<file path="src/rtl/apb_slave_regbank_pkg.sv">
// Shared types and constants for the APB register-bank completer.
package apb_slave_regbank_pkg;

  localparam int APB_DATA_W = 32;
  localparam int APB_SEL_W  = 3;
  localparam int APB_WAIT_W = 4;

  typedef enum logic {
    APB_IDLE   = 1'b0,
    APB_ACCESS = 1'b1
  } apb_state_e;

  // Error counter step that sticks at all-ones instead of wrapping.
  function automatic logic [7:0] sat_inc8(input logic [7:0] v);
    return (v == 8'hFF) ? v : v + 8'd1;
  endfunction

endpackage

</file>
<file path="src/rtl/apb_slave_regbank_regfile.sv">
// DEPTH x 32 register storage: async clear to RESET_VAL, one sync write port,
// one combinational read port.
module apb_slave_regbank_regfile
  import apb_slave_regbank_pkg::*;
#(
  parameter int                    DEPTH     = 16,
  parameter logic [APB_DATA_W-1:0] RESET_VAL = '0,
  localparam int                   AW        = $clog2(DEPTH)
) (
  input  logic                  Hclk,
  input  logic                  Hreset,
  input  logic                  wr_en,
  input  logic [AW-1:0]         wr_idx,
  input  logic [APB_DATA_W-1:0] wr_data,
  input  logic [AW-1:0]         rd_idx,
  output logic [APB_DATA_W-1:0] rd_data
);

  logic [APB_DATA_W-1:0] mem_q [DEPTH];
  logic [APB_DATA_W-1:0] mem_d [DEPTH];

  // Next storage contents: only the addressed word changes on a write.
  always_comb begin
    mem_d = mem_q;
    if (wr_en) begin
      mem_d[wr_idx] = wr_data;
    end
  end

  // Storage flops, cleared to the reset pattern asynchronously.
  always_ff @(posedge Hclk or negedge Hreset) begin
    if (!Hreset) begin
      for (int i = 0; i < DEPTH; i++) begin
        mem_q[i] <= RESET_VAL;
      end
    end else begin
      mem_q <= mem_d;
    end
  end

  assign rd_data = mem_q[rd_idx];

endmodule

</file>
<file path="src/rtl/apb_slave_regbank.sv">
// APB completer register bank: address decode, transfer FSM, wait-state
// counter and saturating protocol-violation counter around a register file.
//
// state      | meaning
// -----------+-----------------------------------------------------------
// APB_IDLE   | no transfer in flight; waiting for a setup phase
// APB_ACCESS | setup latched; counting wait states until completion
module apb_slave_regbank
  import apb_slave_regbank_pkg::*;
#(
  parameter int                    SLAVE_IDX   = 0,
  parameter logic [APB_DATA_W-1:0] BASE_ADDR   = 32'h8000_0000,
  parameter int                    DEPTH       = 16,
  parameter int                    WAIT_STATES = 0,
  parameter logic [APB_DATA_W-1:0] RESET_VAL   = 32'h0
) (
  input  logic                  Hclk,
  input  logic                  Hreset,
  input  logic [APB_SEL_W-1:0]  Pselx,
  input  logic                  Penable,
  input  logic                  Pwrite,
  input  logic [31:0]           Paddr,
  input  logic [APB_DATA_W-1:0] Pwdata,
  output logic [APB_DATA_W-1:0] Prdata,
  output logic                  Pready,
  output logic                  Pslverr,
  output logic [7:0]            prot_err_cnt
);

  localparam int                    AW        = $clog2(DEPTH);
  localparam logic [29:0]           DEPTH_W   = 30'(DEPTH);
  localparam logic [APB_WAIT_W-1:0] WAIT_LOAD = APB_WAIT_W'(WAIT_STATES);

  apb_state_e            state_q, state_d;
  logic [AW-1:0]         idx_q, idx_d;
  logic                  bad_q, bad_d;
  logic                  write_q, write_d;
  logic [APB_DATA_W-1:0] wdata_q, wdata_d;
  logic [APB_WAIT_W-1:0] wait_q, wait_d;
  logic [7:0]            cnt_q, cnt_d;

  logic                  sel;
  logic [31:0]           off;
  logic                  bad;
  logic [AW-1:0]         idx;
  logic                  complete;
  logic                  wr_en;
  logic [APB_DATA_W-1:0] rd_data;
  logic                  sel_unused;

  assign sel        = Pselx[SLAVE_IDX];
  assign sel_unused = ^Pselx;

  // Address decode relative to the bank base; anything outside the bank or
  // not word aligned is flagged so it answers with an error.
  always_comb begin
    off = Paddr - BASE_ADDR;
    bad = (Paddr < BASE_ADDR) | (off[1:0] != 2'b00) | (off[31:2] >= DEPTH_W);
    idx = off[AW+1:2];
  end

  assign complete = (state_q == APB_ACCESS) && sel && Penable && (wait_q == '0);

  // Transfer sequencing; a repeated setup or lost select counts as a violation.
  always_comb begin
    state_d = state_q;
    idx_d   = idx_q;
    bad_d   = bad_q;
    write_d = write_q;
    wdata_d = wdata_q;
    wait_d  = wait_q;
    cnt_d   = cnt_q;
    wr_en   = 1'b0;
    case (state_q)
      APB_IDLE: begin
        if (sel && !Penable) begin
          idx_d   = idx;
          bad_d   = bad;
          write_d = Pwrite;
          wdata_d = Pwdata;
          wait_d  = WAIT_LOAD;
          state_d = APB_ACCESS;
        end else if (sel && Penable) begin
          cnt_d = sat_inc8(cnt_q);
        end
      end
      APB_ACCESS: begin
        if (!sel) begin
          cnt_d   = sat_inc8(cnt_q);
          state_d = APB_IDLE;
        end else if (!Penable) begin
          cnt_d   = sat_inc8(cnt_q);
          idx_d   = idx;
          bad_d   = bad;
          write_d = Pwrite;
          wdata_d = Pwdata;
          wait_d  = WAIT_LOAD;
        end else if (wait_q != '0) begin
          wait_d = wait_q - 1'b1;
        end else begin
          wr_en   = write_q && !bad_q;
          state_d = APB_IDLE;
        end
      end
      default: state_d = APB_IDLE;
    endcase
  end

  // Control and counter flops.
  always_ff @(posedge Hclk or negedge Hreset) begin
    if (!Hreset) begin
      state_q <= APB_IDLE;
      idx_q   <= '0;
      bad_q   <= 1'b0;
      write_q <= 1'b0;
      wdata_q <= '0;
      wait_q  <= '0;
      cnt_q   <= '0;
    end else begin
      state_q <= state_d;
      idx_q   <= idx_d;
      bad_q   <= bad_d;
      write_q <= write_d;
      wdata_q <= wdata_d;
      wait_q  <= wait_d;
      cnt_q   <= cnt_d;
    end
  end

  apb_slave_regbank_regfile #(
    .DEPTH     (DEPTH),
    .RESET_VAL (RESET_VAL)
  ) u_regfile (
    .Hclk    (Hclk),
    .Hreset  (Hreset),
    .wr_en   (wr_en),
    .wr_idx  (idx_q),
    .wr_data (wdata_q),
    .rd_idx  (idx_q),
    .rd_data (rd_data)
  );

  assign Pready       = complete;
  assign Pslverr      = complete && bad_q;
  assign Prdata       = (complete && !write_q && !bad_q) ? rd_data : '0;
  assign prot_err_cnt = cnt_q;

endmodule

</file>
<file path="config.mk">
export PLATFORM = ihp-sg13g2
export DESIGN_NAME = apb_slave_regbank
export DESIGN_NICKNAME = d
export VERILOG_FILES = /design/src/rtl/apb_slave_regbank_pkg.sv /design/src/rtl/apb_slave_regbank_regfile.sv /design/src/rtl/apb_slave_regbank.sv
export SDC_FILE = /design/constraint.sdc
export NUM_CORES = 1
export LEC_CHECK = 0
export BUFFER_PORTS_ARGS = -buffer_cell sg13g2_buf_4
export CELL_PAD_IN_SITES_DETAIL_PLACEMENT = 2
export CELL_PAD_IN_SITES_GLOBAL_PLACEMENT = 2
export CORE_ASPECT_RATIO = 1.4
export CORE_MARGIN = 22
export CORE_UTILIZATION = 41
export CTS_CLUSTER_SIZE = 5
export DETAILED_ROUTE_END_ITERATION = 8
export MAX_ROUTING_LAYER = Metal4
export PLACE_DENSITY = 0.74
export SLEW_MARGIN = 20
export SYNTH_ARGS = -nofsm -noshare
export SYNTH_HDL_FRONTEND = slang
export SYNTH_SLANG_ARGS = --single-unit
</file>
<file path="constraint.sdc">
create_clock -name Hclk -period 1.57 [get_ports Hclk]
set_input_delay 0.157 -clock Hclk [delete_from_list [all_inputs] [get_ports Hclk]]
set_output_delay 0.157 -clock Hclk [all_outputs]
set_load 0.02 [all_outputs]
</file>
<file path="ihp-sg13g2_excerpts/config.mk">
# Excerpt of ihp-sg13g2/config.mk
# A value set with ?= is a default, which the design's own settings replace.
export DONT_USE_CELLS += \
sg13g2_lgcp_1 \
sg13g2_sighold \
sg13g2_slgcp_1 \
sg13g2_dfrbp_2
export IO_PLACER_V ?= Metal2
export IO_PLACER_H ?= Metal3
export CORE_MARGIN ?= 17.5
export PLACE_DENSITY ?= 0.65
export MIN_ROUTING_LAYER    ?= Metal2
export MAX_ROUTING_LAYER    ?= Metal5
</file>
<file path="ihp-sg13g2_excerpts/tech.lef">
# Excerpt of ihp-sg13g2/lef/sg13g2_tech.lef
LAYER Metal2
  TYPE ROUTING ;
  DIRECTION VERTICAL ;
  PITCH 0.48 ;
  WIDTH 0.20 ;
END Metal2
LAYER Metal3
  TYPE ROUTING ;
  DIRECTION HORIZONTAL ;
  PITCH 0.42 ;
  WIDTH 0.20 ;
END Metal3
LAYER Metal4
  TYPE ROUTING ;
  DIRECTION VERTICAL ;
  PITCH 0.48 ;
  WIDTH 0.20 ;
END Metal4
LAYER Metal5
  TYPE ROUTING ;
  DIRECTION HORIZONTAL ;
  PITCH 0.42 ;
  WIDTH 0.20 ;
END Metal5
# Excerpt of ihp-sg13g2/lef/sg13g2_stdcell.lef
SITE CoreSite
  CLASS CORE ;
  SIZE 0.48 BY 3.78 ;
END CoreSite
</file>
<file path="ihp-sg13g2_excerpts/setRC.tcl">
# Excerpt of ihp-sg13g2/setRC.tcl
# Resistance in kohm and capacitance in pF, per um of wire. Final timing uses extracted values instead.
set_layer_rc -layer Metal2 -resistance 2.53519E-03 -capacitance 1.69121E-04
set_layer_rc -layer Metal3 -resistance 1.54329E-03 -capacitance 1.82832E-04
set_layer_rc -layer Metal4 -resistance 6.31424E-04 -capacitance 1.66454E-04
set_layer_rc -layer Metal5 -resistance 6.84051E-04 -capacitance 8.57431E-05
set_wire_rc -signal -resistance 2.07259E-03 -capacitance 1.73072E-04
set_wire_rc -clock -resistance 2.48603E-03 -capacitance 1.44812E-04
</file>
<file path="ihp-sg13g2_excerpts/cells.lib">
/* Parts of the Liberty data used for synthesis and timing (excerpt, values as in the source).
   Cells: for some kinds of gate, the type with the most total area after synthesis (run 1). It also
   covers part of the worst setup path after layout (run 1). Delay tables are given for some arcs of
   that path, cut to the rows and columns near its slews and loads. Further tables are examples,
   with their first few index points only. Everything else is left out. */
/* ihp-sg13g2/lib/sg13g2_stdcell_typ_1p20V_25C.lib */
library (sg13g2_stdcell_typ_1p20V_25C) {
  delay_model : table_lookup;
  capacitive_load_unit (1,pf);
  leakage_power_unit : "1pW";
  time_unit : "1ns";
  voltage_unit : "1V";
  input_threshold_pct_fall : 50;
  input_threshold_pct_rise : 50;
  nom_temperature : 25;
  nom_voltage : 1.2;
  output_threshold_pct_fall : 50;
  output_threshold_pct_rise : 50;
  slew_lower_threshold_pct_fall : 20;
  slew_lower_threshold_pct_rise : 20;
  slew_upper_threshold_pct_fall : 80;
  slew_upper_threshold_pct_rise : 80;
  operating_conditions (sg13g2_stdcell_typ_1p20V_25C) {
    process : 1;
    temperature : 25;
    voltage : 1.2;
  }
  lu_table_template (TIMING_DELAY_7x7ds1) {
    variable_1 : input_net_transition;
    variable_2 : total_output_net_capacitance;
  }
  power_lut_template (passive_POWER_7x1ds1) {
    variable_1 : input_transition_time;
  }
  cell (sg13g2_a21oi_1) {
    area : 9.072;
    cell_leakage_power : 114.477;
    pin (Y) {
      direction : "output";
      function : "!((A1*A2)+B1)";
    }
    pin (A1) {
      direction : "input";
      capacitance : 0.00301392;
      rise_capacitance : 0.00298592;
      fall_capacitance : 0.00304192;
    }
    pin (A2) {
      direction : "input";
      capacitance : 0.00304949;
      rise_capacitance : 0.00309582;
      fall_capacitance : 0.00300316;
    }
    pin (B1) {
      direction : "input";
      capacitance : 0.00287829;
      rise_capacitance : 0.0029488;
      fall_capacitance : 0.00280779;
    }
  }
  cell (sg13g2_buf_4) {
    area : 14.5152;
    pin (X) {
      direction : "output";
      function : "A";
      timing () {
        related_pin : "A";
        timing_sense : positive_unate;
        timing_type : combinational;
        cell_rise (TIMING_DELAY_7x7ds1) {
          index_1 ("0.174, 0.3294");
          index_2 ("0.001, 0.0936");
          values ( \
            "0.142069, 0.221334", \
            "0.186016, 0.270647" \
          );
        }
      }
    }
    pin (A) {
      direction : "input";
      capacitance : 0.00370215;
      rise_capacitance : 0.0038592;
      fall_capacitance : 0.00354511;
    }
  }
  cell (sg13g2_buf_8) {
    area : 23.5872;
    cell_leakage_power : 692.69;
    pin (X) {
      direction : "output";
      function : "A";
    }
    pin (A) {
      direction : "input";
      capacitance : 0.00856578;
      rise_capacitance : 0.00870885;
      fall_capacitance : 0.00842272;
    }
  }
  cell (sg13g2_dfrbpq_1) {
    area : 48.9888;
    cell_leakage_power : 510.516;
    pin (Q) {
      direction : "output";
      function : "IQ";
    }
    pin (CLK) {
      direction : "input";
      capacitance : 0.00276968;
      rise_capacitance : 0.00296935;
      fall_capacitance : 0.00253673;
      internal_power () {
        rise_power (passive_POWER_7x1ds1) {
          index_1 ("0.0186, 0.0966");
          values ( \
            "0.0110468, 0.0106605" \
          );
        }
      }
    }
    pin (D) {
      direction : "input";
      capacitance : 0.00141962;
      rise_capacitance : 0.00140953;
      fall_capacitance : 0.00142972;
    }
    pin (RESET_B) {
      direction : "input";
      capacitance : 0.00508666;
      rise_capacitance : 0.00509659;
      fall_capacitance : 0.00507838;
    }
    ff (IQ,IQN) {
      clear : "RESET_B'";
      clocked_on : "CLK";
      next_state : "D";
    }
  }
  cell (sg13g2_dfrbpq_2) {
    area : 50.8032;
    pin (Q) {
      direction : "output";
      function : "IQ";
      timing () {
        related_pin : "CLK";
        timing_sense : non_unate;
        timing_type : rising_edge;
        cell_fall (TIMING_DELAY_7x7ds1) {
          index_1 ("0.0186, 0.0966");
          index_2 ("0.001, 0.0468");
          values ( \
            "0.166796, 0.229169", \
            "0.204373, 0.266674" \
          );
        }
      }
    }
    pin (CLK) {
      direction : "input";
      capacitance : 0.00277906;
      rise_capacitance : 0.00297907;
      fall_capacitance : 0.00254571;
    }
    pin (D) {
      direction : "input";
      capacitance : 0.00142328;
      rise_capacitance : 0.00141333;
      fall_capacitance : 0.00143324;
    }
    pin (RESET_B) {
      direction : "input";
      capacitance : 0.00513072;
      rise_capacitance : 0.00514108;
      fall_capacitance : 0.00512209;
    }
    ff (IQ,IQN) {
      clear : "RESET_B'";
      clocked_on : "CLK";
      next_state : "D";
    }
  }
  cell (sg13g2_mux2_1) {
    area : 18.144;
    cell_leakage_power : 246.339;
    pin (X) {
      direction : "output";
      function : "(!S*A0)+(S*A1)";
    }
    pin (A0) {
      direction : "input";
      capacitance : 0.00278055;
      rise_capacitance : 0.00282301;
      fall_capacitance : 0.00273808;
    }
    pin (A1) {
      direction : "input";
      capacitance : 0.00288461;
      rise_capacitance : 0.0029269;
      fall_capacitance : 0.00284232;
    }
    pin (S) {
      direction : "input";
      capacitance : 0.00505031;
      rise_capacitance : 0.00509659;
      fall_capacitance : 0.00500403;
    }
  }
  cell (sg13g2_o21ai_1) {
    area : 9.072;
    cell_leakage_power : 126.64;
    pin (Y) {
      direction : "output";
      function : "!((A1+A2)*B1)";
      timing () {
        related_pin : "A2";
        timing_sense : negative_unate;
        timing_type : combinational;
        cell_rise (TIMING_DELAY_7x7ds1) {
          index_1 ("0.0186, 0.0966");
          index_2 ("0.001, 0.0234");
          values ( \
            "0.0584838, 0.216364", \
            "0.0878974, 0.251992" \
          );
        }
      }
    }
    pin (A1) {
      direction : "input";
      capacitance : 0.00337155;
      rise_capacitance : 0.00346418;
      fall_capacitance : 0.00327892;
    }
    pin (A2) {
      direction : "input";
      capacitance : 0.0033406;
      rise_capacitance : 0.00352754;
      fall_capacitance : 0.00315366;
    }
    pin (B1) {
      direction : "input";
      capacitance : 0.00320963;
      rise_capacitance : 0.00329962;
      fall_capacitance : 0.00311964;
    }
  }
  cell (sg13g2_or4_1) {
    area : 14.5152;
    pin (X) {
      direction : "output";
      function : "(A+B+C+D)";
      timing () {
        related_pin : "A";
        timing_sense : positive_unate;
        timing_type : combinational;
        cell_fall (TIMING_DELAY_7x7ds1) {
          index_1 ("0.0186, 0.0966");
          index_2 ("0.0234, 0.039");
          values ( \
            "0.273292, 0.314355", \
            "0.299456, 0.341238" \
          );
        }
      }
    }
    pin (A) {
      direction : "input";
      capacitance : 0.00258785;
      rise_capacitance : 0.00260102;
      fall_capacitance : 0.00257468;
    }
    pin (B) {
      direction : "input";
      capacitance : 0.00249715;
      rise_capacitance : 0.00253225;
      fall_capacitance : 0.00246206;
    }
    pin (C) {
      direction : "input";
      capacitance : 0.00246439;
      rise_capacitance : 0.00251537;
      fall_capacitance : 0.00241342;
    }
    pin (D) {
      direction : "input";
      capacitance : 0.00238229;
      rise_capacitance : 0.00248657;
      fall_capacitance : 0.00227801;
    }
  }
}
</file>
The excerpt's cells in the synthesized netlist (run 1)
- instances and area (cell type ; number ; area (µm²)):
    dfrbpq_1 ; 563 ; 27580.7
    mux2_1 ; 579 ; 10505.4
    buf_8 ; 41 ; 967.1
    buf_4 ; 27 ; 391.9
    o21ai_1 ; 39 ; 353.8
    a21oi_1 ; 38 ; 344.7
    or4_1 ; 4 ; 58.1
    other types (28) ; 413 ; 7645.9
    all cells ; 1704 ; 47847.5

Worst setup path after layout (run 1), arc by arc
With extracted wires. A load is pins plus wire; the timer also models wire resistance, so a delay can differ from the table's value at that load.
- path type: reg2out
- clock arrival at the launching flip-flop: 0.3910 ns
- arc by arc (cell type ; pins ; transitions ; wire delay to the input (ns) ; input transition (ns) ; fanout ; load capacitance (pF) ; cell delay (ns) ; output arrival (ns)):
    dfrbpq_2 ; CLK->Q ; rise->fall ; 0.0000 ; 0.0212 ; 2 ; 0.0077 ; 0.1772 ; 0.5682
    or4_1 ; A->X ; fall->fall ; 0.0000 ; 0.0262 ; 3 ; 0.0294 ; 0.2910 ; 0.8593
    or4_1 ; D->X ; fall->fall ; 0.0010 ; 0.1213 ; 2 ; 0.0192 ; 0.2448 ; 1.1051
    buf_8 ; A->X ; fall->fall ; 0.0003 ; 0.0971 ; 6 ; 0.1060 ; 0.1362 ; 1.2416
    buf_8 ; A->X ; fall->fall ; 0.0036 ; 0.0570 ; 1 ; 0.0128 ; 0.0855 ; 1.3307
    o21ai_1 ; A2->Y ; fall->rise ; 0.0003 ; 0.0217 ; 1 ; 0.0230 ; 0.2142 ; 1.5451
    buf_4 ; A->X ; rise->rise ; 0.0008 ; 0.2523 ; 1 ; 0.0243 ; 0.1846 ; 1.7306
- arrival time: 1.7312 ns
- data required time: 1.4130 ns
- path slack: -0.3182 ns

==> results of run 1 <==
==> power breakdown <==
group | internal (mW) | total [mW] | switching, mW
sequential | 19.8 | 20.0 | 0.214
clock | 16.4 | 22.4 | 6.05
combinational | 1.60 | 2.90 | 1.30
total | 37.7 | 45.3 | 7.56
==> routing by layer <==
metal | GRT usage [%] | part of all wire, %
Metal2 | 25.4 | 59
Metal3 | 13.1 | 39
Metal4 | 0.241 | 1.5
Metal5 | - | 0
==> cells in the mapped netlist <==
| master | count | area, um2 |
|---|---|---|
| xnor2_1 | 5 | 72.6 |
| nand2_1 | 45 | 327 |
| nor2b_1 | 2 | 18.1 |
| nor4_1 | 8 | 87.1 |
| or3_1 | 1 | 12.7 |
| nand2b_1 | 5 | 45.4 |
| nand2_2 | 3 | 32.7 |
| nor4_2 | 2 | 43.5 |
| mux4_1 | 128 | 4880 |
| a21oi_1 | 38 | 345 |
| nand3b_1 | 1 | 12.7 |
| or2_1 | 1 | 9.07 |
| nand2b_2 | 1 | 14.5 |
| mux2_1 | 579 | 10500 |
| nor2b_2 | 1 | 12.7 |
| buf_2 | 32 | 290 |
| nor2_1 | 6 | 43.5 |
| a21o_1 | 1 | 12.7 |
| buf_8 | 41 | 967 |
| buf_1 | 90 | 653 |
| inv_1 | 11 | 59.9 |
| buf_4 | 27 | 392 |
| o21ai_1 | 39 | 354 |
| nand3_1 | 5 | 45.4 |
| dfrbpq_1 | 563 | 27600 |
| and3_2 | 1 | 12.7 |
| and2_1 | 36 | 327 |
| nor3_1 | 6 | 54.4 |
| nand4_1 | 5 | 54.4 |
| xor2_1 | 2 | 29.0 |
| buf_16 | 9 | 408 |
| and3_1 | 1 | 12.7 |
| and4_1 | 2 | 29.0 |
| or4_1 | 4 | 58.1 |
| nor3_2 | 3 | 49.0 |
==> per-stage QoR <==
| step | worst slack [ns] | hold slack, ns | instances | utilization, % | setup TNS [ns] |
|---|---|---|---|---|---|
| floorplan | 0.224 | 0.253 | 1704 | - | 0 |
| global placement | -0.0731 | 0.272 | 2007 | 44.2 | -2.90 |
| detailed placement | -0.122 | 0.281 | 2007 | 44.2 | -7.38 |
| CTS | -0.358 | 0.0221 | 2244 | 52.2 | -21.04 |
| global route | -0.464 | 0.0250 | 2249 | 52.4 | -55.42 |
| finish | -0.318 | 0.0943 | 2249 | 52.4 | -20.71 |
==> critical path: cells and delay by family, from the launching register on <==
family / cells / cell delay, ns
AND/OR/NAND/NOR: 2 / 0.53
buffers and inverters: 3 / 0.41
AO/OA/AOI/OAI: 1 / 0.21
flip-flops: 1 / 0.18
==> registers in the layout (all words and copies together) (netlist names) <==
| register | flops |
|---|---|
| wdata_q | 32 |
| write_q | 1 |
| state_q | 1 |
| idx_q | 4 |
| bad_q | 1 |
| wait_q | 4 |
| prot_err_cnt | 8 |
| u_regfile.mem_q | 512 |
==> layout make-up <==
cell class	count	area, um2	share of cell area [%]
flip-flops and latches	563	27600	45.5
multi-input cells	931	17600	29.0
clock buffers	177	8030	13.2
repair buffers	566	7350	12.1
inverters	11	61.7	0.102
clock inverters	1	7.26	0.0120
==> how the worst max path moves through the flow <==
stage,start,end,slack [ns],cells past startpoint
final,wait_q[2],Prdata[19],-0.32,6
after global routing,wait_q[2],Prdata[22],-0.46,7
after CTS,wait_q[2],Prdata[19],-0.36,6
after detailed placement,wait_q[2],u_regfile.mem_q[161],-0.12,6
after global placement,wait_q[2],u_regfile.mem_q[181],-0.07,7
after floorplan,wait_q[1],Prdata[10],0.22,8
==> cells by family after synthesis <==
| logic type | share of synthesized area, % |
|---|---|
| mux | 32.1 |
| compound gates | 1.49 |
| flops | 57.6 |
| buf+inv | 5.79 |
| xor+xnor | 0.212 |
| simple gates | 2.72 |
==> timing repair <==
action	4_1_cts	5_1_grt
setup buffers	20	6
pin swaps	42	16
hold buffers	40	0
cloned	0	0
endpoints found under the hold margin	39	0
gates resized for setup	57	36
setup endpoints to repair	242	496
==> summary.md, run 1 <==
| Metric | Value |
|---|---|
| Outcome | `finished, violations left` |
| Failing checks | `max-fanout violations, negative setup slack` |
| Register area share after synthesis | `57.6%` |
| Port Buf Inserts | `110` |
| Routed via count | `16,400` |
| Power per Cell Area | `747 nW/um2` |
| Leak pwr | `4030 nW` |
| Slowest Stage Delay on Critical Path | `0.29 ns` |
| Maximum Capacitance Violations | `0` |
| DR iter-0 viols | `776` |
| Die H | `448 um` |
| Post-route DRC | `0` |
| Placeable core area | `116,000 um2` |
| Min-Delay Path Depth | `4` |
| Peak VDD IR | `14.8 mV` |
| Slowest CP cell | `or4_1` |
| Crit Reg-Reg Endpoint | `u_regfile.mem_q[151]` |
| Via/cell ratio | `7.31` |
| Final Hold Viols | `0` |
| Fin crit period | `1.89 ns` |
| Crit share post-route | `120%` |
| CP Launch Type | `flop` |
| Critical path class | `flop to output port` |
| Synthesized Nets | `1,775` |
| Reg2reg setup slack | `-0.19 ns` |
| Post-DRT Antenna Nets | `0` |
| Worst setup EP type | `output port` |
| Pin count of the biggest net entering global routing | `17` |
| Post-DP HPWL | `72,400 um` |
| Final-stage net count | `2,306` |
| Clk Latency, worst-skew pair | `0.40 ns` |
| CP required | `1.41 ns` |
| Headroom to the max-slew limit | `87.6%` |
| Critical path peak fanout | `6` |
| Metal4 wire len | `1660 um` |
| Hold wc startpoint | `Paddr[19]` |
| WL/cell | `47.7 um` |
| Most common cell after layout, fill and taps aside | `mux2_1` |
| Worst setup slack after layout | `-0.318 ns` |
| Overall overflow remaining after global route | `0` |
| Clk_skew | `0.0134 ns` |
| Number of global-route vias before repair | `18,600` |
| Syn Inst Count | `1,704` |
| Overall power | `45.3 mW` |
| Post-synth cell types | `35` |
| Average size of a mapped cell | `28.1 um2` |
| Filler cell count | `5,955` |
| Synth Warn # | `1` |
| Max Slew Vio Count | `0` |
| Initial Util | `41.4%` |
| Final count of negative-setup-slack endpoints | `213` |
| CTS tree | `built` |
| GR Util All Layers | `12.9%` |
| First-pass GRT wire length | `160,000 um` |
| Mapped Area | `47,800 um2` |
| DIE AREA | `149,000 um2` |
| Max-fanout violation count | `1` |
| Hold endpoint | `bad_q` |
| Diode count | `0` |
| Boundary Pins | `113` |
| Routed length on Metal2 | `63,300 um` |
| Fraction of layout cells with a size suffix above 1 | `23.5%` |
| #FFs+latches synth | `563` |
| H-tree Lvls | `5` |
| Sink Count | `563` |
| Placed Area | `51,100 um2` |
| Layout area overhead | `26.7%` |
| Measured slew at the worst slew-check pin | `0.311 ns` |
| Num CTS Buffers | `162` |
| Worst-path cell chain | `or4_1, or4_1, buf_8, buf_8, o21ai_1, buf_4` |
| Reg2reg path depth | `9` |
| Initial antenna violation count | `0` |
| Unrepaired setup endpoints after global routing | `true` |
| Clk slew on worst S/H paths | `0.02 ns` |
| Fmax | `530 MHz` |
| Commonest non-fill, non-tap cells in the layout | `mux2_1 (579), dfrbpq_1 (559), buf_1 (210)` |
| Metal3 wire len | `42,400 um` |
| Tap cells | `0` |
| WL final | `107,000 um` |
| Horiz. Die Dim | `333 um` |
| Root Driver | `buf_16` |
| Reg2reg start | `wait_q[2]` |
| Total iterations of the first detailed-routing run | `4` |
| GPL Wtd Cong | `0.599` |
| Worst min path class | `input pin to flop` |
| Final non-filler cell area | `60,600 um2` |
| CP arrival | `1.73 ns` |
| Num rows | `106` |
| Clk buf depth | `4` |
Power figures use the tool's default switching activity.
==> run 2, diff against run 1 <==
Settings changed: CELL_PAD_IN_SITES_DETAIL_PLACEMENT 2 to 1, SYNTH_HIERARCHICAL set to 1.
==> run 2 against run 1 <==
Effect of this change:
- the run still ends with max-fanout violations, negative setup slack unresolved
- clock power about the same
- global-route usage decreased by 0.78 points
- non-clock buffer count rose by 42
- largest cell class unchanged
- design area rose by 5.3%
- area after synthesis up 0.74%
- count of clock-buffer cells in the layout did not move
- highest routed layer unchanged
- sequential share of layout area fell by 2.3 points
==> summary.md, run 2 <==
| Metric | Value |
|---|---|
| Outcome | `finished, violations left` |
| Failing checks | `max-fanout violations, negative setup slack` |
| Cell taking the most area after synthesis | `dfrbpq_1` |
| Largest family of logic cells by synthesized area | `multiplexers` |
| Peak VDD IR | `10.6 mV` |
| Post-Place Cells | `1,994` |
| Buf+Inv Stages, Crit Path | `7` |
| Num CTS Buffers | `162` |
| Power per Cell Area | `714 nW/um2` |
| Compound-cell area share of the yosys netlist | `1.83%` |
| Top FF cell, synth | `dfrbpq_1` |
| Commonest non-fill, non-tap cells in the layout | `dfrbpq_1 (558), mux2_1 (533), buf_16 (265)` |
| Clk slew on worst S/H paths | `0.02 ns` |
| GR Util All Layers | `12.2%` |
| Clk Latency, worst-skew pair | `0.39 ns` |
| Max FFs per register | `512` |
| Post-synthesis simple-gate area fraction | `2.70%` |
| Crit path to | `u_regfile/mem_q[388]` |
| Tap cells | `0` |
| Reg2reg path depth | `13` |
| XOR/XNOR share of the synthesized area | `0.0301%` |
| #FFs+latches synth | `563` |
| Comb pwr share | `7.2%` |
| Top reg by flops | `u_regfile/mem_q` |
| DR iter-0 viols | `594` |
| Worst setup EP type | `flop` |
| Area share of the largest cell type after synthesis | `57.2%` |
| Horiz. Die Dim | `334 um` |
| Routed length on Metal2 | `58,400 um` |
| Reg2reg start | `wait_q[2]` |
| Fraction of layout cells with a size suffix above 1 | `27.1%` |
| Max-fanout violation count | `1` |
| Place WS | `-0.136 ns` |
| Worst min path class | `input pin to flop` |
| Critical path launch point | `wait_q[2]` |
| Max Slew Vio Count | `0` |
| Diode count | `0` |
| Critical path peak fanout | `7` |
| Reg2reg setup slack | `-0.27 ns` |
| Num rows | `107` |
| Final count of negative-setup-slack endpoints | `544` |
| Number of global-route vias before repair | `18,200` |
| Slowest CP cell | `dfrbpq_2` |
| Post-synth cell types | `32` |
| H-tree Lvls | `5` |
| Crit share post-route | `117%` |
| Post-DP HPWL | `70,400 um` |
| Synthesized Nets | `1,735` |
| GPL Wtd Cong | `0.658` |
| Filler cell count | `6,144` |
| Total iterations of the first detailed-routing run | `4` |
| CP Launch Type | `flop` |
| Most common cell after layout, fill and taps aside | `dfrbpq_1` |
| Final non-filler cell area | `63,800 um2` |
| Cells taking the most area after synthesis | `dfrbpq_1 (57%), mux2_1 (20%), mux4_1 (10%)` |
| Die H | `450 um` |
| Power Internal | `38.0 mW` |
| CP delay by family, top | `buffers and inverters` |
| Top layer in use | `Metal4` |
| Hold slack | `0.0709 ns` |
| CTS tree | `built` |
| Sink Count | `563` |
| Post-Layout Cell Count | `2,261` |
| Switching share of power | `16.7%` |
| Footprint of the multi-input gates | `17,200 um2` |
| Leak pwr | `3880 nW` |
| Mux contribution to synthesized area | `31.1%` |
| Final Hold Viols | `0` |
| Post-route DRC | `0` |
| Worst-path cell chain | `nor4_2, nand3_1, buf_2, nor3_2, buf_2, buf_1, nand3_1, buf_4, nor3_2, buf_2, buf_8, buf_16, mux2_1` |
| Initial Util | `41.2%` |
| Syn Inst Count | `1,664` |
| Placeable core area | `117,000 um2` |
| Clk buf depth | `4` |
| Fin crit period | `1.84 ns` |
| Headroom to the max-slew limit | `87.5%` |
| Average size of a mapped cell | `29.0 um2` |
| Placed Area | `52,300 um2` |
| Slowest Stage Delay on Critical Path | `0.18 ns` |
| Crit Reg-Reg Endpoint | `u_regfile/mem_q[388]` |
| Fmax | `545 MHz` |
| Most common cell in the synthesized netlist | `dfrbpq_1` |
| Post-DRT Antenna Nets | `0` |
| Critical path class | `flop to flop` |
| Clock Power Share | `48.9%` |
| CP required | `1.83 ns` |
| WL/cell | `45.3 um` |
| Overall overflow remaining after global route | `0` |
| Metal4 wire len | `2360 um` |
| Sequential group share of total power | `43.9%` |
| Synth Warn # | `4` |
| Initial antenna violation count | `1` |
| First-pass GRT wire length | `151,000 um` |
| Hold wc startpoint | `Paddr[12]` |
| Top post-synthesis cells by count | `dfrbpq_1 (563), mux2_1 (533), mux4_1 (128)` |
| DIE AREA | `150,000 um2` |
| Register area share after synthesis | `57.2%` |
| Clk_skew | `0.00920 ns` |
| Metal3 wire len | `41,600 um` |
| Pin count of the biggest net entering global routing | `17` |
| Layout area overhead | `32.4%` |
| Root Driver | `buf_16` |
| Maximum Capacitance Violations | `0` |
| Most numerous cell on the critical path | `buf_2` |
| Worst setup slack after layout | `-0.266 ns` |
| Unrepaired setup endpoints after global routing | `true` |
| Crit path depth | `13` |
| Net Switching | `7.59 mW` |
| Measured slew at the worst slew-check pin | `0.313 ns` |
| Final-stage net count | `2,318` |
| Fin Setup TNS | `-91.98 ns` |
| Boundary Pins | `113` |
| Routed via count | `16,000` |
| Port Buf Inserts | `110` |
| Register area | `27,600 um2` |
| CP arrival | `2.10 ns` |
| Mapped Area | `48,200 um2` |
| Via/cell ratio | `7.07` |
| WL final | `102,000 um` |
[run 2: power by group through the flow]
stage | Sequential [mW] | Clock, mW | Combinational [mW]
floorplan | 20.0 | 0 | 1.96
global placement | 20.1 | 0 | 2.93
detailed placement | 20.1 | 0 | 2.97
CTS | 20.0 | 22.4 | 3.23
global route | 20.0 | 23.0 | 3.44
finish | 20.0 | 22.3 | 3.26
[run 2: cell families after synthesis]
group                     after synthesis
AOI/OAI and AO/OA                      82
xor gates and xnor gates                1
DFF                                   563
buffers and inverters                 199
and+or+nand+nor                       136
muxes                                 683
[run 2: cell type report]
type | instances | share of cell area (%)
clock buffers | 177 | 12.6
clock inverters | 1 | 0.0114
inverters | 10 | 0.0881
multi-input cells | 902 | 27.0
flip-flops and latches | 563 | 43.2
repair buffers | 608 | 17.1
[run 2: stage by stage]
stage	util [%]	total power [mW]
CTS	54.1	45.6
global route	54.5	46.5
floorplan	-	22.0
finish	54.5	45.6
global placement	44.6	23.1
detailed placement	44.7	23.1
[run 2: worst min path at each step]
stage | to | cells past startpoint
after floorplan | wait_q[3] | 1
after global placement | wait_q[3] | 2
after detailed placement | wait_q[3] | 2
after CTS | bad_q | 4
after global routing | bad_q | 4
final | bad_q | 4
[run 2: routing by layer]
layer   global-route usage (%)  up-vias
Metal1                       -     7946
Metal2                    23.2     7911
Metal3                    12.9      138
Metal4                   0.116        0
Metal5                       -        -
[run 2: tightest hold or removal path: cells and delay by family]
| kind | cells | cell delay, ns |
|---|---|---|
| AO/OA/AOI/OAI | 1 | 0.06 |
| buffers and inverters | 1 | 0.06 |
| AND/OR/NAND/NOR | 2 | 0.10 |
[run 2: repair_timing]
item,4_1_cts,5_1_grt
endpoints found under the hold margin,40,0
setup endpoints to repair,529,545
setup buffers,34,21
resized for setup,185,46
hold buffers,39,0
pin swaps,37,13
